`src/rtl/draw_cmd_scheduler_if.sv`:
```
// Command, issue and status signals between the draw-command decoder/GPU side
// and the draw command scheduler.
interface draw_cmd_scheduler_if;
   logic       in_valid;
   logic [1:0] in_cmd;
   logic [2:0] in_x1;
   logic [2:0] in_y1;
   logic [2:0] in_x2;
   logic [2:0] in_y2;
   logic [2:0] in_w;
   logic [2:0] in_h;
   logic       in_ready;

   logic       out_valid;
   logic [1:0] out_cmd;
   logic [2:0] out_x1;
   logic [2:0] out_y1;
   logic [2:0] out_x2;
   logic [2:0] out_y2;
   logic [2:0] out_w;
   logic [2:0] out_h;

   logic       gpu_done;
   logic       frame_start;
   logic       flush;

   logic [2:0] count;
   logic       busy;
   logic       overflow;
   logic       timeout_err;

   modport master (
      output in_valid, in_cmd, in_x1, in_y1, in_x2, in_y2, in_w, in_h,
      output gpu_done, frame_start, flush,
      input  in_ready, out_valid, out_cmd, out_x1, out_y1, out_x2, out_y2, out_w, out_h,
      input  count, busy, overflow, timeout_err
   );

   modport slave (
      input  in_valid, in_cmd, in_x1, in_y1, in_x2, in_y2, in_w, in_h,
      input  gpu_done, frame_start, flush,
      output in_ready, out_valid, out_cmd, out_x1, out_y1, out_x2, out_y2, out_w, out_h,
      output count, busy, overflow, timeout_err
   );
endinterface

```
`src/rtl/draw_cmd_scheduler.sv`:
```
// Queues decoded draw commands in a 4-deep FIFO and issues them one at a time to
// the graphics processor, holding CLEAR commands until the next frame boundary.
module draw_cmd_scheduler #(
   parameter int TIMEOUT = 200
) (
   input  logic                 clk,
   input  logic                 rst_n,
   draw_cmd_scheduler_if.slave  bus
);

   typedef enum logic [1:0] {
      IDLE,
      WAIT_FRAME,
      ISSUE,
      BUSY
   } state_t;

   localparam logic [7:0] TIMER_LAST = 8'(TIMEOUT - 1);
   localparam logic [1:0] CMD_CLEAR  = 2'b00;

   state_t      state;
   state_t      state_nxt;
   logic [19:0] mem [4];
   logic [1:0]  wr_ptr;
   logic [1:0]  rd_ptr;
   logic [2:0]  count;
   logic [7:0]  timer;
   logic        overflow;
   logic        timeout_err;
   logic [19:0] out_word;

   logic [19:0] in_word;
   logic [19:0] head;
   logic        in_ready;
   logic        push;
   logic        pop;
   logic        drop;
   logic        timeout_hit;

   assign in_word  = {bus.in_cmd, bus.in_x1, bus.in_y1, bus.in_x2, bus.in_y2, bus.in_w, bus.in_h};
   assign head     = mem[rd_ptr];
   assign in_ready = (count < 3'd4);

   // A command arriving in a flush cycle is discarded silently, never counted as overflow.
   assign push        = bus.in_valid && in_ready && !bus.flush;
   assign drop        = bus.in_valid && !in_ready && !bus.flush;
   assign pop         = (state == ISSUE);
   assign timeout_hit = (state == BUSY) && !bus.gpu_done && (timer == TIMER_LAST);

   always_comb begin
      state_nxt = state;
      unique case (state)
         IDLE: begin
            if (count != 3'd0) begin
               if (head[19:18] == CMD_CLEAR) state_nxt = WAIT_FRAME;
               else                          state_nxt = ISSUE;
            end
         end
         WAIT_FRAME: begin
            if (bus.frame_start) state_nxt = ISSUE;
         end
         ISSUE: begin
            state_nxt = BUSY;
         end
         BUSY: begin
            if (bus.gpu_done || (timer == TIMER_LAST)) state_nxt = IDLE;
         end
         default: begin
            state_nxt = IDLE;
         end
      endcase
      if (bus.flush) state_nxt = IDLE;
   end

   always_ff @(posedge clk or negedge rst_n) begin
      if (!rst_n) begin
         state       <= IDLE;
         wr_ptr      <= 2'd0;
         rd_ptr      <= 2'd0;
         count       <= 3'd0;
         timer       <= 8'd0;
         overflow    <= 1'b0;
         timeout_err <= 1'b0;
         out_word    <= 20'd0;
      end else begin
         state <= state_nxt;
         if (bus.flush) begin
            wr_ptr      <= 2'd0;
            rd_ptr      <= 2'd0;
            count       <= 3'd0;
            overflow    <= 1'b0;
            timeout_err <= 1'b0;
         end else begin
            if (push) wr_ptr <= wr_ptr + 2'd1;
            if (pop)  rd_ptr <= rd_ptr + 2'd1;
            unique case ({push, pop})
               2'b10:   count <= count + 3'd1;
               2'b01:   count <= count - 3'd1;
               default: count <= count;
            endcase
            if (drop)        overflow    <= 1'b1;
            if (timeout_hit) timeout_err <= 1'b1;
         end
         // The ISSUE cycle doubles as the timer clear so BUSY always starts at zero.
         if (state == ISSUE)     timer <= 8'd0;
         else if (state == BUSY) timer <= timer + 8'd1;
         if (state_nxt == ISSUE) out_word <= head;
      end
   end

   always_ff @(posedge clk) begin
      if (push) mem[wr_ptr] <= in_word;
   end

   assign bus.in_ready    = in_ready;
   assign bus.out_valid   = (state == ISSUE);
   assign bus.out_cmd     = out_word[19:18];
   assign bus.out_x1      = out_word[17:15];
   assign bus.out_y1      = out_word[14:12];
   assign bus.out_x2      = out_word[11:9];
   assign bus.out_y2      = out_word[8:6];
   assign bus.out_w       = out_word[5:3];
   assign bus.out_h       = out_word[2:0];
   assign bus.count       = count;
   assign bus.busy        = (state != IDLE);
   assign bus.overflow    = overflow;
   assign bus.timeout_err = timeout_err;

endmodule

```
`src/flat_wrapper.sv`:
```
// flat-port wrapper written by rule: the top's interface ports become plain ports
module draw_cmd_scheduler_flat 
#(
   parameter int TIMEOUT = 200
)
  (clk, rst_n, bus_in_valid, bus_in_cmd, bus_in_x1, bus_in_y1, bus_in_x2, bus_in_y2, bus_in_w, bus_in_h, bus_gpu_done, bus_frame_start, bus_flush, bus_in_ready, bus_out_valid, bus_out_cmd, bus_out_x1, bus_out_y1, bus_out_x2, bus_out_y2, bus_out_w, bus_out_h, bus_count, bus_busy, bus_overflow, bus_timeout_err);
  draw_cmd_scheduler_if bus_i ();
  input  logic clk;
  input  logic rst_n;
  input wire logic [$bits(bus_i.in_valid)-1:0] bus_in_valid;
  input wire logic [$bits(bus_i.in_cmd)-1:0] bus_in_cmd;
  input wire logic [$bits(bus_i.in_x1)-1:0] bus_in_x1;
  input wire logic [$bits(bus_i.in_y1)-1:0] bus_in_y1;
  input wire logic [$bits(bus_i.in_x2)-1:0] bus_in_x2;
  input wire logic [$bits(bus_i.in_y2)-1:0] bus_in_y2;
  input wire logic [$bits(bus_i.in_w)-1:0] bus_in_w;
  input wire logic [$bits(bus_i.in_h)-1:0] bus_in_h;
  input wire logic [$bits(bus_i.gpu_done)-1:0] bus_gpu_done;
  input wire logic [$bits(bus_i.frame_start)-1:0] bus_frame_start;
  input wire logic [$bits(bus_i.flush)-1:0] bus_flush;
  output wire logic [$bits(bus_i.in_ready)-1:0] bus_in_ready;
  output wire logic [$bits(bus_i.out_valid)-1:0] bus_out_valid;
  output wire logic [$bits(bus_i.out_cmd)-1:0] bus_out_cmd;
  output wire logic [$bits(bus_i.out_x1)-1:0] bus_out_x1;
  output wire logic [$bits(bus_i.out_y1)-1:0] bus_out_y1;
  output wire logic [$bits(bus_i.out_x2)-1:0] bus_out_x2;
  output wire logic [$bits(bus_i.out_y2)-1:0] bus_out_y2;
  output wire logic [$bits(bus_i.out_w)-1:0] bus_out_w;
  output wire logic [$bits(bus_i.out_h)-1:0] bus_out_h;
  output wire logic [$bits(bus_i.count)-1:0] bus_count;
  output wire logic [$bits(bus_i.busy)-1:0] bus_busy;
  output wire logic [$bits(bus_i.overflow)-1:0] bus_overflow;
  output wire logic [$bits(bus_i.timeout_err)-1:0] bus_timeout_err;
  assign bus_i.in_valid = bus_in_valid;
  assign bus_i.in_cmd = bus_in_cmd;
  assign bus_i.in_x1 = bus_in_x1;
  assign bus_i.in_y1 = bus_in_y1;
  assign bus_i.in_x2 = bus_in_x2;
  assign bus_i.in_y2 = bus_in_y2;
  assign bus_i.in_w = bus_in_w;
  assign bus_i.in_h = bus_in_h;
  assign bus_i.gpu_done = bus_gpu_done;
  assign bus_i.frame_start = bus_frame_start;
  assign bus_i.flush = bus_flush;
  assign bus_in_ready = bus_i.in_ready;
  assign bus_out_valid = bus_i.out_valid;
  assign bus_out_cmd = bus_i.out_cmd;
  assign bus_out_x1 = bus_i.out_x1;
  assign bus_out_y1 = bus_i.out_y1;
  assign bus_out_x2 = bus_i.out_x2;
  assign bus_out_y2 = bus_i.out_y2;
  assign bus_out_w = bus_i.out_w;
  assign bus_out_h = bus_i.out_h;
  assign bus_count = bus_i.count;
  assign bus_busy = bus_i.busy;
  assign bus_overflow = bus_i.overflow;
  assign bus_timeout_err = bus_i.timeout_err;
  draw_cmd_scheduler #(.TIMEOUT(TIMEOUT)) u_core (.clk(clk), .rst_n(rst_n), .bus(bus_i));
endmodule
```
`config.mk`:
```
export PLATFORM = ihp-sg13g2
export DESIGN_NAME = draw_cmd_scheduler_flat
export DESIGN_NICKNAME = d
export VERILOG_FILES = /design/src/rtl/draw_cmd_scheduler_if.sv /design/src/rtl/draw_cmd_scheduler.sv /design/src/flat_wrapper.sv
export SDC_FILE = /design/constraint.sdc
export NUM_CORES = 1
export LEC_CHECK = 0
export BUFFER_PORTS_ARGS = -buffer_cell sg13g2_buf_2
export CAP_MARGIN = 20
export CORE_MARGIN = 20
export CORE_UTILIZATION = 50
export CTS_CLUSTER_DIAMETER = 120
export DETAILED_ROUTE_END_ITERATION = 8
export PLACE_DENSITY = 0.67
export REMOVE_ABC_BUFFERS = 1
export SETUP_SLACK_MARGIN = 0.4
export SYNTH_ARGS = -nofsm -noshare
export SYNTH_HDL_FRONTEND = slang
export SYNTH_SLANG_ARGS = --single-unit
```
`constraint.sdc`:
```
create_clock -name clk -period 2.1 [get_ports clk]
set_input_delay 0.42 -clock clk [delete_from_list [all_inputs] [get_ports clk]]
set_output_delay 0.42 -clock clk [all_outputs]
set_load 0.005 [all_outputs]
```
==> impl_metrics.json, run 1 <==
{
  "insertion_delay_ns": 0.37,
  "core-area_um2": 21400,
  "cts_tree": "built",
  "design_area_um2": 13500,
  "row_count": 38,
  "worst_pin_slew_ns": 0.528,
  "drtIter0Drc": 205,
  "synth_cells": 500,
  "avgViaCountPerCell": 6.25,
  "powerDensity_nw_per_um2": 755,
  "antenna_found_initial": 0,
  "max-vdd-ir-drop_mv": 10.6,
  "finalNonFillerCells": 700,
  "placed_area_um2": 11900,
  "endpoint_kind": "primary output",
  "routabilityCongestion": 0.496,
  "rsz0062_at_grt": "no",
  "slew_headroom_pct": 78.9,
  "crit_type": "reg -> out",
  "routed_wl_um": 20500,
  "fin_skew_ns": 0.00450,
  "clock.fmax_ghz": 0.624,
  "finalHoldViolCount": 0,
  "grt-ovfl-total": 0,
  "setup_viol_count_final": 0,
  "clock-sinks": 119,
  "nWellTaps": 0,
  "drc": 0,
  "cts_hold_repair.buffers": 0,
  "cp_cell_sequence": "buf_1 -> nand2b_1 -> inv_2 -> buf_2",
  "required_ns": 1.68,
  "vias": 4378,
  "grt_util_all_layers_pct": 7.78,
  "start_kind": "flop",
  "synth_seq_area_share_pct": 52.5,
  "h-tree-depth": 5,
  "synthXorXnorAreaFrac_pct": 0.654,
  "dp.cells": 642,
  "cts_setup_buffers": 0,
  "cts_buffers": 49,
  "grt_first_pass_wirelength_um": 31800,
  "synth-seq-cells": 119,
  "cp_max_fo": 7,
  "synth_compound_area_share_pct": 5.05,
  "die-area_um2": 35700,
  "path_delay_family": "buffers and inverters",
  "status": "complete, but fails checks",
  "leakagePower_nw": 596,
  "path_buf_inv": 3,
  "firstDrtPassIters": 4,
  "die_w_um": 189,
  "pre_cts_slack_ns": 0.484,
  "syn_area_um2": 11100,
  "final.min_clock_period_ns": 1.60,
  "place_hpwl_um": 14700,
  "synthSimpleGateAreaFrac_pct": 14.2,
  "fanout_violations": 1,
  "synth_top_area_cell": "dfrbpq_1",
  "hp-class": "in -> reg",
  "grt_pass1_vias": 4617,
  "io_buffers": 53,
  "cts-root-buf": "buf_8",
  "synthToLayoutAreaGrowth_pct": 21.5,
  "nNetsFinal": 719,
  "synthDistinctLibCells": 33,
  "min_period_over_period_pct": 76.3,
  "cap_viol_max_count": 0,
  "max_stage_delay_ns": 0.22,
  "finalMaxSlewViolations": 0,
  "clock_path_buffers": 3,
  "violations": "max-fanout violations",
  "fin_ws_ns": 0.497,
  "grt_max_degree": 17,
  "wl_per_cell_um": 29.3,
  "synth_comb_area_leader": "multiplexers",
  "antenna_cells": 0,
  "yosysWarningCount": 1,
  "synth_top_area_share_pct": 52.5,
  "cts.clk_slew.worst_paths_ns": 0.02,
  "avgSynthCellArea_um2": 22.2,
  "crit_arrival_ns": 1.18,
  "netlist_top_cells_area": "dfrbpq_1, mux2_1, mux4_1",
  "fin_setup_tns_ns": 0,
  "start_util_pct": 52.0,
  "die_y_um": 189,
  "io_pins": 54,
  "muxShareOfSynthArea_pct": 20.9,
  "ant_nets": 0,
  "cpMaxStageDelayCell": "dfrbpq_1",
  "drive_gt1_share_pct": 17.0
}
[timing repair]
action	4_1_cts	5_1_grt
endpoints found under the setup margin	1	2
pin swaps	0	0
cloned	0	0
gates resized for setup	1	2
[power breakdown]
part	total (W)	internal (W)	switching [W]
combinational	0.00235	0.00126	0.00109
clock	0.00317	0.00227	0.000900
sequential	0.00466	0.00428	0.000379
[registers in the layout (all words and copies together), names as in the netlist]
signal                  flops
u_core.out_word            20
u_core.rd_ptr               2
u_core.timer                8
u_core.mem                 80
u_core.wr_ptr               2
u_core.bus.timeout_err      1
u_core.bus.overflow         1
u_core.bus.count            3
u_core.state                2
[metrics by stage]
step	hold slack [ns]	utilization, %	power (W)
5_1_grt	0.228	63.1	0.0106
3_3_place_gp	0.280	55.8	0.00692
4_1_cts	0.232	63.1	0.0102
6_report	0.250	63.1	0.0102
3_5_place_dp	0.273	55.8	0.00701
2_1_floorplan	0.268	-	0.00620
[final timing paths]
path,from,endpoint,slack [ns],cells past startpoint
worst max-delay path,u_core.state[0]$_DFF_PN0_,bus_out_valid,0.50,4
worst min-delay path,bus_flush,u_core.wr_ptr[1]$_DFFE_PN0P_,0.25,2
worst max register to register,u_core.rd_ptr[0]$_DFFE_PN0P_,u_core.out_word[16]$_DFFE_PN0P_,0.57,6
worst min register to register,u_core.bus.overflow$_DFFE_PN0P_,u_core.bus.overflow$_DFFE_PN0P_,0.29,2
max in group asynchronous,rst_n,u_core.rd_ptr[0]$_DFFE_PN0P_,1.23,3
min in group asynchronous,rst_n,u_core.timer[6]$_DFFE_PN0P_,0.28,1
[worst register-to-register path: stages, from the launching register on]
cell and delay (ns):
dfrbpq_1 0.34, mux4_1 0.35, nor2_2 0.19, buf_4 0.18, buf_1 0.16, nor2_1 0.07
nand3b_1 0.11
[layout by cell type, fill, tap and decap left out, types with 3 or more instances in the layout]
cell / instances
mux2_1: 86
and2_1: 38
a22oi_1: 3
a21oi_1: 11
o21ai_1: 7
buf_1: 46
a21o_1: 7
nand3b_1: 20
nand2_1: 22
buf_2: 58
nor4_2: 3
buf_8: 35
a221oi_1: 19
xnor2_1: 4
tiehi: 80
nor2b_1: 7
nand4_1: 22
dfrbpq_1: 119
nor2_1: 31
inv_1: 22
buf_16: 16
mux4_1: 20
nand3_1: 7
[cell families (layout without fill, tap and decap cells)]
logic type             after synthesis  in the layout
buffers and inverters               58            179
XOR/XNOR                             5              5
AND/OR/NAND/NOR                    164            164
flip-flops                         119            119
multiplexers                       106            106
AO/OA/AOI/OAI                       47             47
other                                1             80
[area by class of cell]
class                           count  area (um^2)
Inverter                           14         78.0
Sequential cell                   119         5830
Clock buffer                       49         1500
Multi-Input combinational cell    322         4530
Tie cell                           80          581
Timing Repair Buffer              107          922
Clock inverter                      9         49.0
Fill cell                        1008         7880
[metal layers]
layer   GRT usage [%]  up-vias  routed length, um
Metal5              0        -                  0
Metal4          0.224        0                506
Metal3           12.4       90               9060
Metal2           19.3     2049              10900
Metal1              -     2239                  -
[synth_stat cells]
master / instances
nand2b_2: 1
mux4_1: 20
mux2_1: 86
dfrbpq_1: 119
nand4_1: 22
nand2_1: 22
nor2b_1: 7
nand3b_1: 20
nand2_2: 1
nor4_2: 3
a221oi_1: 19
nor2_2: 1
buf_8: 15
a21o_1: 7
tiehi: 1
or3_1: 2
a22oi_1: 3
nor2_1: 32
inv_1: 14
nor2b_2: 1
buf_1: 8
and4_1: 1
o21ai_1: 7
nand2b_1: 2
buf_2: 10
xnor2_1: 4
nor3_1: 2
nand3_1: 7
and3_1: 2
xor2_1: 1
a21oi_1: 11
and2_1: 38
buf_4: 11
Note: power is estimated with default switching activity, not from simulation.
==> run 2, diff against run 1 <==
Settings changed: ABC_AREA from default to 1, PLACE_DENSITY 0.67 to 0.7.
Clock period 2.1 ns to 1.45 ns, I/O delays scaled along.
==> run 2 against run 1 <==
  * The flow still finishes with violations (max-fanout violations)
  * Global-route usage grew 0.62 points
  * Flip-flop and latch count did not move
  * Largest cell class unchanged
  * First-iteration DRC count increased by 110%
  * Critical endpoint is now u_core.out_word[3]$_DFFE_PN0P_
  * Area after synthesis fell by 10%
  * Count of clock-buffer cells in the layout unchanged
  * Clock power up 45%
  * Critical path type is now reg -> reg
  * Non-clock buffer count grew 69
  * Critical path depth grew 7
  * Highest routed layer is now Metal5
  * Sequential power rose by 46%
==> impl_metrics.json, run 2 <==
{
  "cts.clk_slew.worst_paths_ns": 0.03,
  "min_period_over_period_pct": 92.4,
  "endpoint_kind": "flop",
  "ff2ff_path_depth": 11,
  "cap_viol_max_count": 0,
  "r2r_slack_ns": 0.11,
  "drive_gt1_share_pct": 25.7,
  "grt_max_degree": 17,
  "drtIter0Drc": 439,
  "clock-sinks": 119,
  "cpMostUsedCell": "nand3_1",
  "insertion_delay_ns": 0.37,
  "hp-class": "in -> reg",
  "grt-ovfl-total": 0,
  "final_common_cell": "nand2_1",
  "crit_type": "reg -> reg",
  "die_w_um": 181,
  "r2r_end": "u_core.out_word[3]$_DFFE_PN0P_",
  "synthToLayoutAreaGrowth_pct": 45.3,
  "cpMaxStageDelayCell": "dfrbpq_2",
  "design_area_um2": 14500,
  "vias": 5374,
  "cts-root-buf": "buf_8",
  "netlist_top_cells_area": "dfrbpq_1, nand2_1, o21ai_1",
  "placed_area_um2": 11200,
  "synthDistinctLibCells": 23,
  "grt_pass1_vias": 4988,
  "hold_start": "bus_in_valid",
  "grt_first_pass_wirelength_um": 32200,
  "synth_top_area_share_pct": 58.4,
  "reg.largest.list": "u_core.mem: 80 flops, u_core.out_word: 20 flops, u_core.timer: 8 flops",
  "die-area_um2": 32900,
  "max-vdd-ir-drop_mv": 16.4,
  "die_y_um": 181,
  "cp_cell_sequence": "nand2_2 -> nor2b_2 -> nand3_1 -> nand2_2 -> nand3_1 -> nor2_2 -> nand3_1 -> buf_4 -> buf_4 -> nand2_1 -> nand2_1",
  "ant_nets": 0,
  "routabilityCongestion": 0.503,
  "holdPathEnd": "u_core.bus.overflow$_DFFE_PN0P_",
  "cts_hold_repair.buffers": 0,
  "synth_seq_area_share_pct": 58.4,
  "setup_viol_count_final": 0,
  "utilization_pct": 75.6,
  "top_register": "u_core.mem",
  "rsz0062_at_grt": "yes",
  "avgSynthCellArea_um2": 15.8,
  "synthFlopType": "dfrbpq_1",
  "firstDrtPassIters": 4,
  "wl_metal3_um": 9080,
  "grt_util_all_layers_pct": 8.40,
  "fin_skew_ns": 0.0101,
  "synth-seq-cells": 119,
  "fin_setup_tns_ns": 0,
  "core-area_um2": 19200,
  "start_util_pct": 52.0,
  "startpoint": "u_core.timer[1]$_DFFE_PN0P_",
  "largest_reg_flops": 80,
  "post-synth-top-count-cell": "nand2_1",
  "whs_path_depth": 3,
  "powerDensity_nw_per_um2": 1020,
  "violations": "max-fanout violations",
  "status": "complete, but fails checks",
  "fanout_violations": 1,
  "wl_metal4_um": 1560,
  "yosysWarningCount": 1,
  "pre_cts_slack_ns": -0.0569,
  "h-tree-depth": 5,
  "finalNonFillerCells": 903,
  "wl_per_cell_um": 25.9,
  "cts_buffers": 49,
  "drc": 0,
  "fin_ws_ns": 0.110,
  "syn_area_um2": 9990,
  "cts_tree": "built",
  "avgViaCountPerCell": 5.95,
  "synth_top_area_cell": "dfrbpq_1",
  "worst_pin_slew_ns": 0.291,
  "dp.cells": 789,
  "clock_path_buffers": 3,
  "antenna_cells": 0,
  "final_cell_mix": "nand2_1, dfrbpq_1, o21ai_1",
  "row_count": 36,
  "clock.fmax_ghz": 0.746,
  "nNetsFinal": 922,
  "routed_wl_um": 23400,
  "r2r_start": "u_core.timer[1]$_DFFE_PN0P_",
  "place_hpwl_um": 14400,
  "cp_max_fo": 4,
  "final.min_clock_period_ns": 1.34,
  "wl_metal2_um": 12800,
  "antenna_found_initial": 0,
  "crit_arrival_ns": 1.58,
  "required_ns": 1.69,
  "synth_cells": 631,
  "netlist_top_cells_count": "nand2_1, dfrbpq_1, o21ai_1",
  "nWellTaps": 0,
  "start_kind": "flop",
  "finalHoldViolCount": 0,
  "max_stage_delay_ns": 0.19,
  "finalMaxSlewViolations": 0,
  "io_buffers": 53,
  "io_pins": 54,
  "leakagePower_nw": 435,
  "slew_headroom_pct": 88.4
}
==> run 2: worst max-delay path: cells and delay by family (launching register included) <==
| kind | cells | cell delay, ns |
|---|---|---|
| simple gates | 9 | 0.81 |
| buf+inv | 2 | 0.20 |
| flops | 1 | 0.19 |
==> run 2: what timing repair did <==
| action | 4_1_cts | 5_1_grt |
|---|---|---|
| hold endpoints to repair | 0 | 0 |
| setup buffers | 28 | 28 |
| gates resized for setup | 69 | 124 |
| endpoints found under the setup margin | 107 | 106 |
| pin swaps | 13 | 26 |
==> run 2: how the worst max path moves through the flow <==
stage | depth (start not counted) | slack, ns | endpoint
floorplan | 10 | -0.58 | u_core.out_word[0]$_DFFE_PN0P_
global placement | 8 | 0.02 | u_core.mem[3][10]$_DFFE_PP_
detailed placement | 9 | -0.06 | u_core.mem[0][13]$_DFFE_PP_
CTS | 11 | 0.27 | u_core.out_word[10]$_DFFE_PN0P_
global route | 11 | 0.02 | u_core.out_word[3]$_DFFE_PN0P_
finish | 11 | 0.11 | u_core.out_word[3]$_DFFE_PN0P_
==> run 2: final cells by class <==
type	count	area [um^2]
Sequential cell	119	5840
Tie cell	80	581
Clock buffer	49	1500
Timing Repair Buffer	176	2570
Inverter	52	319
Clock inverter	9	49.0
Multi-Input combinational cell	418	3650
Fill cell	753	4690
==> run 2: kinds of logic after synthesis <==
family | Yosys count | synth area share, %
flops | 119 | 58.4
simple gates | 267 | 20.7
compound gates | 150 | 13.9
buf+inv | 93 | 6.81
xor+xnor | 1 | 0.145
other cells | 1 | 0.0727
==> run 2: per-layer routing <==
metal	vias up	track usage, %	share of wire (%)
Metal1	2632	-	-
Metal2	2478	22.0	55
Metal3	262	12.5	39
Metal4	2	0.149	6.6
Metal5	-	0	0.077
==> run 2: per-stage QoR <==
stage          hold WS (ns)  power, W
6_report              0.122    0.0148
5_1_grt              0.0994    0.0154
4_1_cts              0.0997    0.0143
3_5_place_dp          0.275   0.00928
3_3_place_gp          0.272   0.00915
2_1_floorplan         0.264   0.00814
==> run 2: power by group <==
group	total [W]	switching [W]	internal, W
clock network	0.00459	0.00131	0.00328
logic	0.00340	0.00185	0.00155
registers	0.00681	0.000534	0.00627
total	0.0148	0.00369	0.0111
==> run 3, diff against run 2 <==
Settings changed: CORE_MARGIN 20 to default.
==> run 3 against run 2 <==
  * The run still ends with max-fanout violations unresolved
  * Register-to-register slack improved by 0.07 ns
  * Sequential power barely moved
  * Cell count rose by 0.22%
  * Critical endpoint is now u_core.timer[2]$_DFFE_PN0P_
  * Largest power group unchanged
  * Total power rose by 0.37%
  * Die area fell by 5.4%
==> impl_metrics.json, run 3 (synthesis gave the netlist of run 2 again) <==
{
  "metal3_usage_pct": 14.0,
  "grt_max_degree": 17,
  "synthToLayoutAreaGrowth_pct": 42.0,
  "fin_ws_ns": 0.176,
  "busiest_layer": "Metal2",
  "n_fill_cell": 855,
  "nWellTaps": 0,
  "io_pins": 54,
  "slew_headroom_pct": 90.3,
  "crit_type": "reg -> reg",
  "drc": 0,
  "final.min_clock_period_ns": 1.27,
  "hp-class": "in -> reg",
  "row_count": 37,
  "cp_max_fo": 2,
  "final_cell_mix": "nand2_1, dfrbpq_1, o21ai_1",
  "cts.clk_slew.worst_paths_ns": 0.03,
  "ff_latch_area_um2": 5850,
  "antenna_found_initial": 0,
  "violations": "max-fanout violations",
  "cap_viol_max_count": 0,
  "place_hpwl_um": 14400,
  "wl_metal3_um": 8800,
  "core-area_um2": 19700,
  "r2r_end": "u_core.timer[2]$_DFFE_PN0P_",
  "cts_tree": "built",
  "utilization_pct": 72.1,
  "min_period_over_period_pct": 87.9,
  "pre_cts_slack_ns": 0.0691,
  "r2r_start": "u_core.timer[0]$_DFFE_PN0P_",
  "drtIter0Drc": 309,
  "cts_hold_repair.buffers": 0,
  "r2r_slack_ns": 0.18,
  "ff2ff_path_depth": 14,
  "ant_nets": 0,
  "worst_pin_slew_ns": 0.243,
  "start_util_pct": 50.8,
  "status": "complete, but fails checks",
  "antenna_cells": 0,
  "reg.largest.list": "u_core.mem: 80 flops, u_core.out_word: 20 flops, u_core.timer: 8 flops",
  "avgViaCountPerCell": 5.68,
  "firstDrtPassIters": 5,
  "final_common_cell": "nand2_1",
  "powerDensity_nw_per_um2": 1050,
  "use_metal2_pct": 24.3,
  "fin_skew_ns": 0.00818,
  "placed_area_um2": 11200,
  "vias": 5144,
  "wl_metal4_um": 1130,
  "wl_metal2_um": 12000,
  "grt_util_all_layers_pct": 9.35,
  "start_kind": "flop",
  "grt_use_metal4_pct": 0.350,
  "multi_input_area_um2": 3690,
  "clock_path_buffers": 3,
  "holdPathEnd": "u_core.rd_ptr[0]$_DFFE_PN0P_",
  "nNetsFinal": 924,
  "routed_wl_um": 21900,
  "required_ns": 1.68,
  "design_area_um2": 14200,
  "largest_reg_flops": 80,
  "clock.fmax_ghz": 0.785,
  "insertion_delay_ns": 0.37,
  "hold_start": "bus_flush",
  "die-area_um2": 31100,
  "leakagePower_nw": 467,
  "io_buffers": 53,
  "rsz0062_at_grt": "yes",
  "finalHoldViolCount": 0,
  "drive_gt1_share_pct": 26.3,
  "fanout_violations": 1,
  "endpoint_kind": "flop",
  "clock-sinks": 119,
  "whs_path_depth": 2,
  "wl_per_cell_um": 24.2,
  "grt_first_pass_wirelength_um": 33400,
  "h-tree-depth": 5,
  "fin_total_pwr_w": 0.0148,
  "cts-root-buf": "buf_8",
  "grt_pass1_vias": 5151,
  "whs_ns": 0.104,
  "grt-ovfl-total": 0,
  "setup_viol_count_final": 0,
  "crit_arrival_ns": 1.50,
  "die_y_um": 176,
  "top_register": "u_core.mem",
  "max-vdd-ir-drop_mv": 12.7,
  "finalMaxSlewViolations": 0,
  "cts_buffers": 49,
  "routabilityCongestion": 0.472,
  "die_w_um": 176
}
[run 3: per-stage QoR]
stage	instances	setup TNS, ns
after floorplan	669	-32.70
after global placement	790	0
after detailed placement	790	0
after CTS	880	0
after global routing	905	0
final	905	0
[run 3: what timing repair did]
action / 4_1_cts / 5_1_grt
pin swaps: 12 / 26
hold endpoints to repair: 0 / 0
setup buffers: 32 / 25
gates resized for setup: 78 / 102
setup endpoints to repair: 101 / 104
[run 3: report_power, final]
group | switching [W] | internal, W
clock | 0.00132 | 0.00328
combinational | 0.00182 | 0.00162
sequential | 0.000538 | 0.00627
[run 3: worst max path at each step]
stage | from | to
floorplan | u_core.rd_ptr[0]$_DFFE_PN0P_ | u_core.out_word[0]$_DFFE_PN0P_
global placement | u_core.rd_ptr[0]$_DFFE_PN0P_ | u_core.out_word[14]$_DFFE_PN0P_
detailed placement | u_core.rd_ptr[0]$_DFFE_PN0P_ | u_core.out_word[14]$_DFFE_PN0P_
CTS | u_core.state[1]$_DFF_PN0_ | bus_out_valid
global route | u_core.timer[1]$_DFFE_PN0P_ | u_core.timer[2]$_DFFE_PN0P_
finish | u_core.timer[0]$_DFFE_PN0P_ | u_core.timer[2]$_DFFE_PN0P_
[run 3: critical path: stages (launching register included)]
cell	delay [ns]
dfrbpq_2	0.19
nand2_2	0.06
buf_1	0.07
buf_1	0.07
buf_1	0.07
buf_1	0.06
buf_1	0.07
buf_1	0.08
buf_2	0.09
buf_8	0.07
buf_8	0.07
buf_8	0.07
nand2_2	0.03
nand3_1	0.08
o21ai_1	0.06
[run 3: final cells by class]
cell class	count	area share (%)
Sequential cell	119	41.2
Multi-Input combinational cell	418	26.0
Clock buffer	49	10.6
Tie cell	80	4.09
Inverter	52	2.21
Clock inverter	9	0.345
Timing Repair Buffer	178	15.5
[run 3: metal layers]
metal	vias to the layer above	part of all wire, %
Metal5	-	0
Metal4	0	5.2
Metal3	189	40
Metal2	2326	55
Metal1	2629	-
